The PDK used here is ASAP7 with modified .lib files: the timing, capacitance and power values were changed, while the .lef, .gds and wire RC files are unchanged. All results below are for the modified .lib, and differ from what the original PDK gives.

$ cat src/rtl/red_seq_ctrl.sv
// rtl/red_seq_ctrl.sv - multi-cycle nibble-sum reduction sequencer sharing one nibble adder
// Optional build macro RED_SEQ_DUAL_EN: two nibbles per ACC cycle (two adders, half the cycles).
module red_seq_ctrl #(
  parameter int WIDTH = 16,
  parameter int RES_W = 7
) (
  input  logic             clk,
  input  logic             rst_n,
  input  logic             in_valid,
  output logic             in_ready,
  input  logic [WIDTH-1:0] rs,
  input  logic [WIDTH-1:0] rt,
  input  logic             kill,
  output logic             out_valid,
  input  logic             out_ready,
  output logic [RES_W-1:0] rd
);

  localparam int NIB = 2 * WIDTH / 4;
`ifdef RED_SEQ_DUAL_EN
  localparam int STEPS     = NIB / 2;
  localparam int STEP_BITS = 8;
`else
  localparam int STEPS     = NIB;
  localparam int STEP_BITS = 4;
`endif
  localparam int CNT_W = $clog2(STEPS) + 1;

  typedef enum logic [1:0] {IDLE, ACC, DONE} state_t;

  state_t             state, state_nxt;
  logic [2*WIDTH-1:0] shift_q;
  logic [RES_W-1:0]   acc_q;
  logic [CNT_W-1:0]   cnt_q;
  logic [RES_W-1:0]   step_sum;
  logic               accept;
  logic               last_step;

`ifdef RED_SEQ_DUAL_EN
  assign step_sum = RES_W'(shift_q[3:0]) + RES_W'(shift_q[7:4]);
`else
  assign step_sum = RES_W'(shift_q[3:0]);
`endif

  assign accept    = in_valid && in_ready && !kill;
  assign last_step = (cnt_q == CNT_W'(STEPS - 1));
  assign rd        = acc_q;

  always_ff @(posedge clk or negedge rst_n) begin
    if (!rst_n) begin
      state <= IDLE;
    end else begin
      state <= state_nxt;
    end
  end

  // kill overrides every handshake, including a result transfer in DONE
  always_comb begin
    state_nxt = state;
    in_ready  = (state == IDLE);
    out_valid = (state == DONE);
    if (kill) begin
      state_nxt = IDLE;
    end else begin
      case (state)
        IDLE:    if (in_valid) state_nxt = ACC;
        ACC:     if (last_step) state_nxt = DONE;
        DONE:    if (out_ready) state_nxt = IDLE;
        default: state_nxt = IDLE;
      endcase
    end
  end

  // acc survives in IDLE so rd keeps the last result until the next accept
  always_ff @(posedge clk or negedge rst_n) begin
    if (!rst_n) begin
      shift_q <= '0;
      acc_q   <= '0;
      cnt_q   <= '0;
    end else if (kill) begin
      if (state != IDLE) acc_q <= '0;
      cnt_q <= '0;
    end else if (accept) begin
      shift_q <= {rt, rs};
      acc_q   <= '0;
      cnt_q   <= '0;
    end else if (state == ACC) begin
      acc_q   <= acc_q + step_sum;
      shift_q <= shift_q >> STEP_BITS;
      cnt_q   <= cnt_q + 1'b1;
    end
  end

endmodule

$ cat config.mk
export PLATFORM = asap7
export DESIGN_NAME = red_seq_ctrl
export DESIGN_NICKNAME = d
export VERILOG_FILES = /design/src/rtl/red_seq_ctrl.sv
export SDC_FILE = /design/constraint.sdc
export NUM_CORES = 1
export LEC_CHECK = 0
export ABC_AREA = 0
export BUFFER_PORTS_ARGS = -buffer_cell BUFx2_ASAP7_75t_R
export CAP_MARGIN = 20
export CORE_UTILIZATION = 45
export CORNER = WC
export DETAILED_ROUTE_END_ITERATION = 8
export GPL_ROUTABILITY_DRIVEN = 0
export PLACE_DENSITY_LB_ADDON = 0.15
export RECOVER_POWER = 25
export SYNTH_ARGS = -nofsm -noshare
export SYNTH_HDL_FRONTEND = slang
export SYNTH_SLANG_ARGS = --single-unit
export WC_NLDM_LIB_FILES = /design/modified/asap7sc7p5t_AO_RVT_SS_nldm_211120.lib /design/modified/asap7sc7p5t_INVBUF_RVT_SS_nldm_220122.lib /design/modified/asap7sc7p5t_OA_RVT_SS_nldm_211120.lib /design/modified/asap7sc7p5t_SIMPLE_RVT_SS_nldm_211120.lib /design/modified/asap7sc7p5t_SEQ_RVT_SS_nldm_220123.lib
$ cat constraint.sdc
# times in ps, capacitances in fF
create_clock -name clk -period 870 [get_ports clk]
set_clock_uncertainty 5 [all_clocks]
set_input_delay 0 -clock clk [delete_from_list [all_inputs] [get_ports clk]]
set_output_delay 0 -clock clk [all_outputs]
set_load 10 [all_outputs]
$ cat asap7_excerpts/config.mk
# Excerpt of asap7/config.mk
# A value set with ?= is a default, which the design's own settings replace.
export DONT_USE_CELLS          = *x1p*_ASAP7* *xp*_ASAP7*
export DONT_USE_CELLS          += SDF* ICG*
export IO_PLACER_H             ?= M4
export IO_PLACER_V             ?= M5
export MIN_ROUTING_LAYER       ?= M2
export MIN_CLK_ROUTING_LAYER   ?= M4
export MAX_ROUTING_LAYER       ?= M7
$ cat asap7_excerpts/tech.lef
# Excerpt of asap7/lef/asap7_tech_1x_201209.lef
LAYER M2
  TYPE ROUTING ;
  DIRECTION HORIZONTAL ;
  WIDTH 0.018 ;
  PITCH 0.045 0.036 ;
END M2
LAYER M3
  TYPE ROUTING ;
  DIRECTION VERTICAL ;
  PITCH 0.036 ;
  WIDTH 0.018 ;
END M3
LAYER M4
  TYPE ROUTING ;
  DIRECTION HORIZONTAL ;
  PITCH 0.048 ;
  WIDTH 0.024 ;
END M4
LAYER M5
  TYPE ROUTING ;
  DIRECTION VERTICAL ;
  PITCH 0.048 ;
  WIDTH 0.024 ;
END M5
LAYER M6
  TYPE ROUTING ;
  DIRECTION HORIZONTAL ;
  PITCH 0.064 ;
  WIDTH 0.032 ;
END M6
LAYER M7
  TYPE ROUTING ;
  DIRECTION VERTICAL ;
  PITCH 0.064 ;
  WIDTH 0.032 ;
  TYPE ROUTING ;
  DIRECTION VERTICAL ;
END M7
# Excerpt of asap7/lef/asap7sc7p5t_28_R_1x_220121a.lef
SITE asap7sc7p5t
  CLASS CORE ;
  SIZE 0.054 BY 0.270 ;
END asap7sc7p5t
$ cat asap7_excerpts/setRC.tcl
# Excerpt of asap7/setRC.tcl
# Resistance in kohm and capacitance in fF, per um of wire. Final timing uses extracted values instead.
set_layer_rc -layer M2 -resistance 4.62311E-02 -capacitance 1.84542E-01
set_layer_rc -layer M3 -resistance 3.63251E-02 -capacitance 1.53955E-01
set_layer_rc -layer M4 -resistance 2.03083E-02 -capacitance 1.89434E-01
set_layer_rc -layer M5 -resistance 1.93005E-02 -capacitance 1.71593E-01
set_layer_rc -layer M6 -resistance 1.18619E-02 -capacitance 1.76146E-01
set_layer_rc -layer M7 -resistance 1.25311E-02 -capacitance 1.47030E-01
set_wire_rc -signal -resistance 3.23151E-02 -capacitance 1.73323E-01
set_wire_rc -clock -resistance 5.13971E-02 -capacitance 1.44549E-01
$ cat asap7_excerpts/modified/cells.lib
/* modified .lib (not the original values) */
/* An excerpt, not the whole library; the values are the modified ones that the flow read. It holds,
   for a selection of cell families, the type with the most total area after synthesis of run 1. It
   also covers part of the worst setup path after synthesis of run 1. Delay tables are given for
   some arcs of that path, cut to the rows and columns near its slews and loads. Where several
   tables fit an arc's edges, the slowest sets its delay; tables that set no delay on this path are
   left out. Further tables are examples, with their first few index points only. All files have the
   units and conditions of the first. Other cells, attributes and tables are omitted. */
/* /design/modified/asap7sc7p5t_AO_RVT_SS_nldm_211120.lib (modified) */
library (asap7sc7p5t_AO_RVT_SS_nldm_211120) {
  delay_model : table_lookup;
  capacitive_load_unit (1,ff);
  leakage_power_unit : "1pW";
  time_unit : "1ps";
  voltage_unit : "1V";
  input_threshold_pct_fall : 50;
  input_threshold_pct_rise : 50;
  nom_voltage : 0.63;
  output_threshold_pct_fall : 50;
  output_threshold_pct_rise : 50;
  slew_lower_threshold_pct_fall : 10;
  slew_lower_threshold_pct_rise : 10;
  slew_upper_threshold_pct_fall : 90;
  slew_upper_threshold_pct_rise : 90;
  lu_table_template (delay_template_7x7_x1) {
    variable_1 : input_net_transition;
    variable_2 : total_output_net_capacitance;
  }
  cell (AO21x2_ASAP7_75t_R) {
    area : 0.10206;
    leakage_power () {
      value : 1500.4;
    }
    pin (Y) {
      direction : output;
      function : "(A1 * A2) + (B)";
      timing () {
        related_pin : "A1";
        timing_sense : positive_unate;
        timing_type : combinational;
        cell_rise (delay_template_7x7_x1) {
          index_1 ("5, 10, 20");
          index_2 ("1.44, 2.88");
          values ( \
            "40.71, 48.7062", \
            "42.5334, 50.5264", \
            "46.0586, 54.0178" \
          );
        }
      }
    }
    pin (A1) {
      direction : input;
      capacitance : 0.453159;
    }
    pin (A2) {
      direction : input;
      capacitance : 0.466124;
    }
    pin (B) {
      direction : input;
      capacitance : 0.466653;
    }
  }
}
/* /design/modified/asap7sc7p5t_INVBUF_RVT_SS_nldm_220122.lib (modified) */
library (asap7sc7p5t_INVBUF_RVT_SS_nldm_211120) {
  lu_table_template (delay_template_7x7_x1) {
    variable_1 : input_net_transition;
    variable_2 : total_output_net_capacitance;
  }
  cell (BUFx6f_ASAP7_75t_R) {
    area : 0.1458;
    leakage_power () {
      value : 3847.24;
    }
    pin (Y) {
      direction : output;
      function : "A";
      timing () {
        related_pin : "A";
        timing_sense : positive_unate;
        timing_type : combinational;
        cell_rise (delay_template_7x7_x1) {
          index_1 ("5, 10, 20");
          index_2 ("2.88, 5.76");
          values ( \
            "25.2562, 29.9152", \
            "27.5955, 32.3339", \
            "32.0911, 36.7112" \
          );
        }
      }
    }
    pin (A) {
      direction : input;
      capacitance : 1.07447;
    }
  }
  cell (INVx1_ASAP7_75t_R) {
    area : 0.04374;
    leakage_power () {
      value : 360.651;
    }
    pin (Y) {
      direction : output;
      function : "!A";
      timing () {
        related_pin : "A";
        timing_sense : negative_unate;
        timing_type : combinational;
        cell_rise (delay_template_7x7_x1) {
          index_1 ("40, 80");
          index_2 ("5.76, 11.52, 23.04");
          values ( \
            "66.9696, 111.341, 200.109", \
            "85.3516, 129.861, 218.348" \
          );
        }
      }
    }
    pin (A) {
      direction : input;
      capacitance : 0.752396;
    }
  }
}
/* /design/modified/asap7sc7p5t_OA_RVT_SS_nldm_211120.lib (modified) */
library (asap7sc7p5t_OA_RVT_SS_nldm_211120) {
  lu_table_template (delay_template_7x7_x1) {
    variable_1 : input_net_transition;
    variable_2 : total_output_net_capacitance;
  }
  power_lut_template (power_template_7x7_x1) {
    variable_1 : input_transition_time;
    variable_2 : total_output_net_capacitance;
  }
  cell (OA211x2_ASAP7_75t_R) {
    area : 0.11664;
    leakage_power () {
      value : 1818.22;
    }
    pin (Y) {
      direction : output;
      function : "(A1 * B * C) + (A2 * B * C)";
      timing () {
        related_pin : "A1";
        timing_sense : positive_unate;
        timing_type : combinational;
        cell_rise (delay_template_7x7_x1) {
          index_1 ("5, 10, 20");
          index_2 ("1.44, 2.88");
          values ( \
            "46.5357, 54.5608", \
            "48.2423, 56.2478", \
            "51.8847, 59.9135" \
          );
        }
      }
      internal_power () {
        related_pin : "C";
        when : "(!A1 * A2 * B)";
        rise_power (power_template_7x7_x1) {
          index_1 ("5, 10, 20");
          index_2 ("1.44, 2.88");
          values ( \
            "0.0922906, 0.0947091", \
            "0.0918566, 0.0942822", \
            "0.0910925, 0.0937107" \
          );
        }
      }
    }
    pin (A1) {
      direction : input;
      capacitance : 0.461568;
    }
    pin (A2) {
      direction : input;
      capacitance : 0.491031;
    }
    pin (B) {
      direction : input;
      capacitance : 0.372241;
    }
    pin (C) {
      direction : input;
      capacitance : 0.382659;
    }
  }
}
/* /design/modified/asap7sc7p5t_SIMPLE_RVT_SS_nldm_211120.lib (modified) */
library (asap7sc7p5t_SIMPLE_RVT_SS_nldm_211120) {
  lu_table_template (delay_template_7x7_x1) {
    variable_1 : input_net_transition;
    variable_2 : total_output_net_capacitance;
  }
  power_lut_template (power_template_7x7_x1) {
    variable_1 : input_transition_time;
    variable_2 : total_output_net_capacitance;
  }
  cell (AND2x4_ASAP7_75t_R) {
    area : 0.1458;
    pin (Y) {
      direction : output;
      function : "(A * B)";
      timing () {
        related_pin : "B";
        timing_sense : positive_unate;
        timing_type : combinational;
        cell_rise (delay_template_7x7_x1) {
          index_1 ("40, 80, 160");
          index_2 ("2.88, 5.76");
          values ( \
            "48.8504, 56.0651", \
            "60.2016, 67.6282", \
            "75.8488, 83.5883" \
          );
        }
      }
    }
    pin (A) {
      direction : input;
      capacitance : 1.00045;
    }
    pin (B) {
      direction : input;
      capacitance : 0.960617;
    }
  }
  cell (AND3x1_ASAP7_75t_R) {
    area : 0.08748;
    leakage_power () {
      value : 738.822;
    }
    pin (Y) {
      direction : output;
      function : "(A * B * C)";
    }
    pin (A) {
      direction : input;
      capacitance : 0.576101;
    }
    pin (B) {
      direction : input;
      capacitance : 0.53669;
    }
    pin (C) {
      direction : input;
      capacitance : 0.53586;
    }
  }
  cell (FAx1_ASAP7_75t_R) {
    area : 0.20412;
    pin (CON) {
      direction : output;
      function : "(!A * !B) + (!A * !CI) + (!B * !CI)";
      timing () {
        related_pin : "A";
        timing_sense : negative_unate;
        timing_type : combinational;
        when : "(!B * CI)";
        cell_fall (delay_template_7x7_x1) {
          index_1 ("80, 160, 320");
          index_2 ("0.72, 1.44, 2.88");
          values ( \
            "41.5769, 49.8737, 64.9328", \
            "54.1312, 64.776, 82.7302", \
            "70.9851, 85.3447, 109.326" \
          );
        }
      }
    }
    pin (SN) {
      direction : output;
      function : "(A * B * !CI) + (A * !B * CI) + (!A * B * CI) + (!A * !B * !CI)";
    }
    pin (A) {
      direction : input;
      capacitance : 1.91682;
    }
    pin (B) {
      direction : input;
      capacitance : 2.09734;
    }
    pin (CI) {
      direction : input;
      capacitance : 1.59155;
    }
  }
  cell (MAJx2_ASAP7_75t_R) {
    area : 0.13122;
    leakage_power () {
      value : 1183.89;
    }
    pin (Y) {
      direction : output;
      function : "(A * B) + (A * C) + (B * C)";
    }
    pin (A) {
      direction : input;
      capacitance : 0.633703;
    }
    pin (B) {
      direction : input;
      capacitance : 1.1927;
    }
    pin (C) {
      direction : input;
      capacitance : 1.00619;
    }
  }
  cell (NAND2x1_ASAP7_75t_R) {
    area : 0.08748;
    leakage_power () {
      value : 520.149;
    }
    pin (Y) {
      direction : output;
      function : "(!A) + (!B)";
      timing () {
        related_pin : "A";
        timing_sense : negative_unate;
        timing_type : combinational;
        cell_rise (delay_template_7x7_x1) {
          index_1 ("5, 10");
          index_2 ("0.72, 1.44, 2.88");
          values ( \
            "20.9837, 27.6374, 40.6643", \
            "23.2886, 29.9994, 43.0804" \
          );
        }
      }
      internal_power () {
        related_pin : "B";
        rise_power (power_template_7x7_x1) {
          index_1 ("5, 10");
          index_2 ("0.72, 1.44");
          values ( \
            "0.130061, 0.134129", \
            "0.124719, 0.129813" \
          );
        }
      }
    }
    pin (A) {
      direction : input;
      capacitance : 1.20237;
    }
    pin (B) {
      direction : input;
      capacitance : 1.20178;
    }
  }
  cell (NOR2x1_ASAP7_75t_R) {
    area : 0.08748;
    leakage_power () {
      value : 757.417;
    }
    pin (Y) {
      direction : output;
      function : "(!A * !B)";
      timing () {
        related_pin : "A";
        timing_sense : negative_unate;
        timing_type : combinational;
        cell_rise (delay_template_7x7_x1) {
          index_1 ("5, 10, 20");
          index_2 ("0.72, 1.44");
          values ( \
            "18.1281, 24.1732", \
            "20.2498, 26.3398", \
            "23.9229, 30.0583" \
          );
        }
      }
    }
    pin (A) {
      direction : input;
      capacitance : 1.02482;
    }
    pin (B) {
      direction : input;
      capacitance : 1.04166;
    }
  }
  cell (OR3x1_ASAP7_75t_R) {
    area : 0.08748;
    leakage_power () {
      value : 757.096;
    }
    pin (Y) {
      direction : output;
      function : "(A) + (B) + (C)";
    }
    pin (A) {
      direction : input;
      capacitance : 0.746883;
    }
    pin (B) {
      direction : input;
      capacitance : 0.694828;
    }
    pin (C) {
      direction : input;
      capacitance : 0.695537;
    }
  }
  cell (OR5x1_ASAP7_75t_R) {
    area : 0.11664;
    pin (Y) {
      direction : output;
      function : "(A) + (B) + (C) + (D) + (E)";
      timing () {
        related_pin : "C";
        timing_sense : positive_unate;
        timing_type : combinational;
        cell_fall (delay_template_7x7_x1) {
          index_1 ("20, 40");
          index_2 ("1.44, 2.88");
          values ( \
            "87.2298, 99.8535", \
            "91.0779, 103.711" \
          );
        }
      }
    }
    pin (A) {
      direction : input;
      capacitance : 0.656959;
    }
    pin (B) {
      direction : input;
      capacitance : 0.591245;
    }
    pin (C) {
      direction : input;
      capacitance : 0.589144;
    }
    pin (D) {
      direction : input;
      capacitance : 0.590885;
    }
    pin (E) {
      direction : input;
      capacitance : 0.641471;
    }
  }
  cell (TIEHIx1_ASAP7_75t_R) {
    area : 0.04374;
    leakage_power () {
      value : 0.699682;
    }
    pin (H) {
      direction : output;
      function : "1";
    }
  }
  cell (XNOR2x1_ASAP7_75t_R) {
    area : 0.17496;
    pin (Y) {
      direction : output;
      function : "(A * B) + (!A * !B)";
      timing () {
        related_pin : "B";
        timing_sense : negative_unate;
        timing_type : combinational;
        when : "!A";
        cell_rise (delay_template_7x7_x1) {
          index_1 ("40, 80, 160");
          index_2 ("0.72, 1.44");
          values ( \
            "27.4441, 34.0328", \
            "34.0636, 42.1556", \
            "43.0122, 53.0526" \
          );
        }
      }
    }
    pin (A) {
      direction : input;
      capacitance : 1.75531;
    }
    pin (B) {
      direction : input;
      capacitance : 1.76642;
    }
  }
  cell (XNOR2x2_ASAP7_75t_R) {
    area : 0.16038;
    leakage_power () {
      value : 2000.78;
    }
    pin (Y) {
      direction : output;
      function : "(A * B) + (!A * !B)";
    }
    pin (A) {
      direction : input;
      capacitance : 1.13676;
    }
    pin (B) {
      direction : input;
      capacitance : 1.08208;
    }
  }
}
/* /design/modified/asap7sc7p5t_SEQ_RVT_SS_nldm_220123.lib (modified) */
library (asap7sc7p5t_SEQ_RVT_SS_nldm_220123) {
  lu_table_template (delay_template_7x7) {
    variable_1 : input_net_transition;
    variable_2 : total_output_net_capacitance;
  }
  power_lut_template (passive_power_template_7x1) {
    variable_1 : input_transition_time;
  }
  cell (DFFASRHQNx1_ASAP7_75t_R) {
    area : 0.37908;
    leakage_power () {
      value : 3203.51;
    }
    pin (QN) {
      direction : output;
      function : "IQN";
      timing () {
        related_pin : "CLK";
        timing_sense : non_unate;
        timing_type : rising_edge;
        cell_fall (delay_template_7x7) {
          index_1 ("5, 10, 20");
          index_2 ("1.44, 2.88");
          values ( \
            "101.359, 117.4", \
            "103.453, 119.497", \
            "107.61, 123.659" \
          );
        }
      }
    }
    pin (CLK) {
      direction : input;
      capacitance : 0.447001;
      internal_power () {
        when : "(!D * !RESETN * !SETN * !QN)";
        rise_power (passive_power_template_7x1) {
          index_1 ("5, 10");
          values ( \
            "0.129483, 0.128525" \
          );
        }
      }
    }
    pin (D) {
      direction : input;
      capacitance : 0.543645;
    }
    pin (RESETN) {
      direction : input;
      capacitance : 0.725146;
    }
    pin (SETN) {
      direction : input;
      capacitance : 1.0572;
    }
    ff (IQN,IQNN) {
      clear : "!SETN";
      clocked_on : "CLK";
      next_state : "!D";
      preset : "!RESETN";
    }
  }
}
(results with the modified .lib)
# Use of the excerpt's cells after synthesis of run 1
# synth_cell_usage
cell,n,total_area_um2
DFFASRHQNx1,45,17.059
OA211x2,27,3.149
NAND2x1,27,2.362
AO21x2,20,2.041
BUFx6f,9,1.312
INVx1,30,1.312
AND3x1,11,0.962
NOR2x1,9,0.787
OR3x1,6,0.525
XNOR2x2,2,0.321
AND2x4,2,0.292
MAJx2,2,0.262
FAx1,1,0.204
XNOR2x1,1,0.175
OR5x1,1,0.117
TIEHIx1,1,0.044
other types (22),54,6.138
total,248,37.062

# Worst setup path after synthesis of run 1, arc by arc
# No wires, ideal clock.
# synth_path_start
path_type,reg2reg
launch_clk_at_ps,0.0
# synth_arcs
cell,arc,edge_in_out,input_slew_ps,fanout,load_fF,cell_delay_ps
DFFASRHQNx1,CLK -> QN,rise -> fall,0.0,3,1.60,101.0
INVx1,A -> Y,fall -> rise,52.5,3,12.37,123.7
FAx1,A -> CON,rise -> fall,217.4,2,2.13,81.8
MAJx2,C -> Y,fall -> fall,97.9,1,1.00,65.0
MAJx2,C -> Y,fall -> fall,19.7,3,2.32,52.2
OR5x1,C -> Y,fall -> fall,26.3,2,2.29,95.9
XNOR2x1,B -> Y,fall -> rise,49.1,1,0.96,31.3
AND2x4,B -> Y,rise -> rise,65.0,1,0.54,50.0
# synth_path_end
arrival_ps,600.9
required_time_ps,825.8
setup_slack_ps,224.9

(results with the modified .lib)
==> flow_summary.ini, run 1 <==
[cells_and_area]
multi_input_area_um2 = 15.40
nets = 469
antenna_cells = 0
regArea_um2 = 17.06
areaGrowthSynthToFinish_pct = 34.70
fin_area_um2 = 49.92
post_route_cells_drive_above_1_share_pct = 54.17
fill_cells = 484

[clock_tree]
clock_sinks = 45
root_buffer = BUFx2
clk_latency_ps = 103
clk_pin_slew_ps = 80
cts_tree = done
cts_buffers = 5
h-tree-depth = 2
cts_setup_buffers = 0
cts_buffer_depth = 2

[yosys]
syn-cell-area_um2 = 37.06
syn_area_per_cell_um2 = 0.1494
yosysWarnings = 1
synth-seq-cells = 45
synth_top_area_share_pct = 46.03
synth_cell_types = 38
synth.yosys.seq_area_share_pct = 46.03
synth_top_area_cell = DFFASRHQNx1
syn_inst = 248
synth_area_leaders = DFFASRHQNx1 46%, OA211x2 8.5%, NAND2x1 6.4%

[placement]
hpwl_um = 453.6
portBuffers = 45
dpl_cell_area_um2 = 41.48

[worst_hold_path]
holdPathStages = 6
holdCritPathClass = primary input to flip-flop

[detailed_routing]
drc = 0
viasPerCell = 5.773
wl_m2_um = 272
dr.pass1.iters = 3
routed_wirelength_um = 718
wl_m4_um = 39
drt_iter0_drc = 82
wl_m3_um = 373
vias = 2875
topRoutingLayerUsed = M5
routedWlPerCell_um = 1.442
drt.antenna.violating_nets = 0

[power_and_ir_drop]
pwr-share-comb_pct = 45.3
powerDensity_nw_per_um2 = 2225
swShare_pct = 43.16
p_leak_uw = 0.3269
pwr-share-clk_pct = 19.9
switchingPower_uw = 47.94
vdd_drop_max_v = 0.0008267
p_int_uw = 62.81
p_seq_share_pct = 34.8

[die]
io_pins = 46
die_y_um = 11.08
start_util_pct = 46.13
die-area_um2 = 122.7
die_width_um = 11.08
rows = 33
coreArea_um2 = 80.35

[sta]
timing.fmax_mhz = 1473
drv_slew = 46
rsz0062_at_grt = no
worst_pin_slew_ps = 380.5
period_needed_ps = 678.8
setup_viol = 0
hold_viol = 0
setup_tns_ps = 0
slew-limit-headroom_pct = -18.92
period_share_pct = 78.02

[worst_setup_path]
endpoint_kind = flip-flop
required_ps = 970
arrival_ps = 779
worst_setup_path_start_kind = flip-flop
crit_type = flip-flop to flip-flop
crit_fanout = 18
reg2regPathDepth = 7

[global_routing]
grt_overflow = 0
grt_pass1_wl_um = 1228
grt_usage_pct = 7.584
grt_max_degree = 46
grt_pass1_vias = 2909

[outcome]
status = finished, violations left
violations = max-slew violations

[run]
maxCapViolCount = 0
[logic make-up (layout without fill, tap and decap cells)]
group,Yosys count,in the layout,share of synthesized area (%)
adder cells (fa/ha/maj),3,3,1.259
XOR/XNOR,4,4,1.770
AO/OA/AOI/OAI,72,72,21.68
AND/OR/NAND/NOR,67,67,16.84
buffers and inverters,56,196,12.31
other,1,45,0.1180
flip-flops,45,45,46.03
[layout by cell type, fill, tap and decap left out, types with 9 or more instances in the layout]
cell | netlist | routed
BUFx2 | 7 | 157
DFFASRHQNx1 | 45 | 45
TIEHIx1 | 1 | 45
INVx1 | 30 | 30
NAND2x1 | 27 | 27
OA211x2 | 27 | 27
AO21x2 | 20 | 20
AND3x1 | 11 | 11
NOR2x1 | 9 | 9
AO21x1 | 9 | 9
[power groups by stage]
stage / clock (uW) / sequential [uW] / combinational (uW)
3_5_place_dp: 0 / 39.3 / 40.0
2_1_floorplan: 0 / 37.0 / 38.4
5_1_grt: 23.8 / 39.3 / 53.0
4_1_cts: 22.7 / 38.6 / 49.6
3_3_place_gp: 0 / 39.1 / 39.8
6_report: 22.1 / 38.6 / 50.3
[synth_stat cells]
library cell   n
BUFx6f         9
TIEHIx1        1
FAx1           1
OA21x2         5
AND2x4         2
XNOR2x2        2
AND5x1         1
DFFASRHQNx1   45
INVx2          1
NOR2x1         9
OR5x1          1
OA222x2        1
AO21x1         9
BUFx2          7
INVx1         30
OR3x1          6
NAND2x2        1
AND3x1        11
NAND2x1       27
INVx6          1
AO221x1        5
BUFx4f         1
OA211x2       27
OR2x2          2
AO21x2        20
AOI211x1       1
AND4x1         1
AOI21x1        1
XNOR2x1        1
XOR2x2         1
OR4x1          1
BUFx12f        3
AND2x2         4
INVx4          1
OAI21x1        3
MAJx2          2
BUFx3          3
AND3x4         1
[layout make-up]
cell class	instances	share of cell area, %
flip-flops and latches	45	34.17
multi-input cells	146	30.84
repair buffers	155	22.72
tie cells	45	3.943
well taps	66	3.855
inverters	33	3.154
clock buffers	7	1.197
clock inverters	1	0.1168
[path summary, 6_finish.rpt]
check                           slack [ps]                       to            startpoint
worst min register to register          98        rd[3]$_DFFE_PN0P_     rd[3]$_DFFE_PN0P_
worst min-delay path                     6     state[1]$_DFFE_PN0P_             out_ready
min in group asynchronous              107     state[1]$_DFFE_PN0P_                 rst_n
max in group asynchronous              662  shift_q[15]$_DFFE_PN0P_                 rst_n
worst max-delay path                   191  shift_q[15]$_DFFE_PN0P_  state[1]$_DFFE_PN0P_
worst max register to register         191  shift_q[15]$_DFFE_PN0P_  state[1]$_DFFE_PN0P_
[layer usage]
metal	GRT usage, %	vias up
M2	15.80	1596
M4	2.135	32
M7	0	-
M5	2.491	0
M1	-	1147
M6	0	0
M3	16.41	100
[sequential cells by signal (all words and copies together) (netlist names)]
name	cells
cnt_q	4
rd	7
shift_q	32
state	2
[metrics by stage]
stage                     instances  worst slack, ps  utilization (%)  hold slack, ps  power, uW
after floorplan                 292            224.9                -          -36.92      75.39
after CTS                       492            195.7            61.69          -67.62      110.9
after global routing            498            173.6            62.13           1.637      116.0
final                           498            191.2            62.13           5.709      111.1
after detailed placement        383            243.3            51.62           48.42      79.26
after global placement          383            254.3            51.62           47.92      78.89
[worst max-delay path, cell delays in order (launching register included)]
cell         delay, ps
DFFASRHQNx1        197
INVx6               39
OR3x1              105
BUFx3              117
NAND2x1             33
OA211x2             76
AO21x2              57
BUFx2               41
[timing repair]
item,in CTS,in global routing
endpoints found under the setup margin,0,0
hold endpoints to repair,83,6
hold buffers,101,6
Note: power is estimated with default switching activity, not from simulation.
==> inputs of run 2 (changes only) <==
clock period = 580 ps   (was 870 ps; I/O delays follow)
(results with the modified .lib)
==> run 2 against run 1 <==
Compared with the run above: the flow now finishes without violations; worst hold slack gained 4.9 ps; design area grew 1.2%; fmax grew 23%; flip-flop and latch count is the same; register-to-register slack lost 160 ps; wire length shrank 0.84%; combinational power grew 53%; die area is the same; non-clock buffer count grew 6; critical path type unchanged; critical endpoint is now rd[6]$_DFFE_PN0P_; highest routed layer unchanged.
==> flow_summary.ini, run 2 (same netlist as run 1, synthesis figures left out) <==
[outcome]
status = completed

[power_and_ir_drop]
pwr-share-comb_pct = 46.7
swShare_pct = 43.06
powerDensity_nw_per_um2 = 3274
pwr-share-clk_pct = 18.8
vdd_drop_max_v = 0.0009516
total_power_uw = 165.4
p_seq_share_pct = 34.5
switchingPower_uw = 71.20
p_leak_uw = 0.3362
p_int_uw = 93.83

[placement]
post-place-ws_ps = 37.16
dpl_cell_area_um2 = 42.15
hpwl_um = 456.8
portBuffers = 45

[cells_and_area]
regMostFlops = shift_q
nets = 475
areaGrowthSynthToFinish_pct = 36.27
layout_commonest_cell = BUFx2
post_route_cells_drive_above_1_share_pct = 55.02
antenna_cells = 0
layout_common_cells = 161 x BUFx2, 45 x DFFASRHQNx1, 45 x TIEHIx1, 29 x INVx1
fill_cells = 481
fin_area_um2 = 50.51
largest_register_ffs = 32

[worst_setup_path]
crit_fanout = 3
required_ps = 659
arrival_ps = 629
worst_setup_path_start_kind = flip-flop
crit_type = flip-flop to flip-flop
endpoint_kind = flip-flop

[sta]
rsz0062_at_grt = no
period_needed_ps = 549.8
period_share_pct = 94.79
worst_pin_slew_ps = 265.1
slew-limit-headroom_pct = 17.14
setup_viol = 0
hold_viol = 0
drv_slew = 0
setup_ws_ps = 30.19
timing.fmax_mhz = 1819
setup_tns_ps = 0

[detailed_routing]
routedWlPerCell_um = 1.413
routed_wirelength_um = 712
viasPerCell = 5.758
dr.pass1.iters = 4
vias = 2902
drt.antenna.violating_nets = 0
drc = 0
drt_iter0_drc = 125

[clock_tree]
cts_setup_buffers = 0
clk_pin_slew_ps = 76
cts-hold-fix-buffers = 103
clk_latency_ps = 103
clock_sinks = 45
cts_buffer_depth = 2
cts_buffers = 5
h-tree-depth = 2
root_buffer = BUFx2
cts_resized = 0
cts_tree = done

[die]
start_util_pct = 46.13
coreArea_um2 = 80.35
die_width_um = 11.08
die-area_um2 = 122.7
io_pins = 46
rows = 33
die_y_um = 11.08

[global_routing]
grt_max_degree = 33
grt_usage_pct = 7.673
grt_pass1_wl_um = 1249
grt_pass1_vias = 2980
grt_overflow = 0

[run]
maxCapViolCount = 0

[worst_hold_path]
holdCritPathClass = primary input to async pin
-- run 2: cell types whose count changed in the layout (fill, tap and decap cells not counted) --
cell / before / now
BUFx2: 157 / 161
BUFx6f: 0 / 2
BUFx4f: 2 / 0
INVx1: 30 / 29
BUFx3: 3 / 6
INVx2: 2 / 1
INVx3: 0 / 1
-- run 2: final timing paths --
path,end,depth (start not counted),slack (ps),start
setup / recovery,rd[6]$_DFFE_PN0P_,7,30,shift_q[1]$_DFFE_PN0P_
hold / removal,state[1]$_DFFE_PN0P_,5,11,rst_n
setup reg to reg,rd[6]$_DFFE_PN0P_,7,30,shift_q[1]$_DFFE_PN0P_
hold reg to reg,rd[3]$_DFFE_PN0P_,1,101,rd[3]$_DFFE_PN0P_
min in group clk,state[0]$_DFFE_PN0P_,4,19,in_valid
max in group asynchronous,shift_q[17]$_DFFE_PN0P_,5,447,rst_n
-- run 2: per-stage QoR --
| stage | util [%] | hold slack, ps | instances |
|---|---|---|---|
| CTS | 62.53 | -26.31 | 500 |
| finish | 62.86 | 10.61 | 504 |
| detailed placement | 52.46 | 8.751 | 389 |
| global placement | 52.46 | 8.471 | 389 |
| global route | 62.86 | 7.484 | 504 |
| floorplan | - | -36.92 | 292 |
-- run 2: power by group through the flow --
stage | Clock, uW | Combinational [uW] | Sequential (uW)
CTS | 32.1 | 76.4 | 57.0
floorplan | 0 | 57.5 | 55.7
finish | 31.2 | 77.2 | 57.0
detailed placement | 0 | 61.7 | 58.1
global placement | 0 | 61.5 | 57.9
global route | 34.3 | 81.5 | 57.9
-- run 2: cell type report --
cell class	count	area (um^2)	share of cell area, %
Sequential cell	45	17.06	33.78
Multi-Input combinational cell	146	15.40	30.49
Timing Repair Buffer	161	11.97	23.70
Tie cell	45	1.968	3.897
Tap cell	66	1.925	3.811
Inverter	33	1.604	3.176
Clock buffer	8	0.5832	1.155
-- run 2: layer usage --
metal / wire [um] / global-route usage [%]
M7: 0 / 0
M6: 0 / 0
M5: 29 / 2.321
M4: 52 / 2.398
M3: 359 / 16.10
M2: 271 / 16.59
-- run 2: worst max-delay path: stages (launching register included) --
cell	delay, ps
DFFASRHQNx1	131
INVx1	49
FAx1	60
MAJx2	60
MAJx2	54
OR5x1	97
XNOR2x1	32
AND2x4	43
==> inputs of run 3 (changes only) <==
CORE_ASPECT_RATIO = 0.6   (was not set)
CORE_UTILIZATION = 52   (was 45)
(results with the modified .lib)
==> run 3 against run 2 <==
Compared with the run above: utilization grew 8.9 points; setup slack got worse by 6.8 ps; clock-buffer cell count did not move; critical path depth stayed put; critical path type unchanged.
==> flow_summary.ini, run 3 (same netlist as run 1, synthesis figures left out) <==
[clock_tree]
cts_resized = 0
cts_setup_buffers = 0
clock_sinks = 45
h-tree-depth = 2
cts_buffer_depth = 2
cts-hold-fix-buffers = 81
cts_buffers = 5
clk_latency_ps = 101
clk_pin_slew_ps = 46
cts_tree = done
root_buffer = BUFx4

[placement]
portBuffers = 45
dp.cells = 369
hpwl_um = 492.9
dpl_cell_area_um2 = 41.68

[power_and_ir_drop]
p_leak_uw = 0.3239
powerDensity_nw_per_um2 = 3349
vdd_drop_max_v = 0.002493

[worst_setup_path]
arrival_ps = 628
crit_type = flip-flop to flip-flop
reg2regPathDepth = 7
timing.rr.start = shift_q[1]$_DFFE_PN0P_
required_ps = 652
worst_setup_path_start_kind = flip-flop
rrSetupSlack_ps = 23
crit_fanout = 3
cp-startpoint = shift_q[1]$_DFFE_PN0P_
endpoint_kind = flip-flop
worst_r2r_endpoint = rd[6]$_DFFE_PN0P_

[worst_hold_path]
holdPathStages = 4
holdCritPathClass = primary input to flip-flop
hp-start = rs[6]
holdPathEnd = shift_q[6]$_DFFE_PN0P_

[detailed_routing]
routed_wirelength_um = 721
dr.pass1.iters = 3
vias = 2848
routedWlPerCell_um = 1.571
viasPerCell = 6.205
drt.antenna.violating_nets = 0
drc = 0
drt_iter0_drc = 113

[cells_and_area]
layout_common_cells = 131 x BUFx2, 45 x DFFASRHQNx1, 45 x TIEHIx1, 29 x INVx1
regMostFlops = shift_q
antenna_cells = 0
areaGrowthSynthToFinish_pct = 30.49
layout_commonest_cell = BUFx2
post_route_cells_drive_above_1_share_pct = 52.30
largest_register_ffs = 32
nets = 450
layout.cells.non_filler = 459
fin_area_um2 = 48.36

[sta]
setup_viol = 0
hold_viol = 0
slew-limit-headroom_pct = 3.832
period_share_pct = 95.97
period_needed_ps = 556.6
worst_pin_slew_ps = 307.7
drv_slew = 0
timing.fmax_mhz = 1797
rsz0062_at_grt = no
setup_tns_ps = 0

[global_routing]
grt_usage_pct = 8.653
grt_pass1_vias = 2741
grt_pass1_wl_um = 1210
grt_max_degree = 36
grt_overflow = 0

[die]
die_y_um = 8.539
coreArea_um2 = 67.40
io_pins = 46
rows = 23
start_util_pct = 54.99
die_width_um = 12.90
die-area_um2 = 110.1

[run]
maxCapViolCount = 0

[outcome]
status = completed
run 3: cell count changes in the layout (fill, tap and decap cells not counted), sizes merged:
cell and change:
BUF -25
run 3: worst max-delay path by stage:
stage                              to  slack (ps)  depth (start not counted)
finish              rd[6]$_DFFE_PN0P_          23                          7
global route        rd[6]$_DFFE_PN0P_          10                          7
CTS                 rd[6]$_DFFE_PN0P_          25                          7
detailed placement  rd[6]$_DFFE_PN0P_          26                          7
global placement    rd[6]$_DFFE_PN0P_          40                          7
floorplan           rd[6]$_DFFE_PN0P_           5                          7
run 3: final cells by class:
| type | instances | area, um^2 |
|---|---|---|
| Clock buffer | 8 | 0.7290 |
| Timing Repair Buffer | 136 | 10.26 |
| Sequential cell | 45 | 17.06 |
| Inverter | 33 | 1.604 |
| Tie cell | 45 | 1.968 |
| Tap cell | 46 | 1.341 |
| Fill cell | 385 | 19.04 |
| Multi-Input combinational cell | 146 | 15.40 |
run 3: worst max-delay path, cell delays in order (launching register included):
cell and delay [ps]:
DFFASRHQNx1 126, INVx1 51, FAx1 61, MAJx2 61, MAJx2 54, OR5x1 99
XNOR2x1 32, AND2x4 43
run 3: metal layers:
metal | wire, um | global-route usage (%)
M2 | 277 | 19.71
M5 | 26 | 2.603
M3 | 347 | 17.29
M6 | 0 | 0
M7 | 0 | 0
M4 | 70 | 2.830
run 3: per-stage QoR:
stage | hold WS, ps | total power, uW | util [%] | setup slack, ps
4_1_cts | 0.4779 | 162.2 | 71.69 | 24.65
3_3_place_gp | -1.709 | 119.3 | 61.84 | 39.98
6_report | 3.809 | 162.0 | 71.75 | 23.38
3_5_place_dp | -1.059 | 120.4 | 61.84 | 26.17
2_1_floorplan | -36.92 | 113.2 | - | 5.285
5_1_grt | 1.037 | 168.7 | 71.75 | 9.645
run 3: power by group:
group	total, uW	internal (uW)	switching [uW]
sequential	57.2	45.1	12.0
combinational	69.9	34.5	35.2
clock	34.8	13.0	21.8
total	162	92.6	69.0
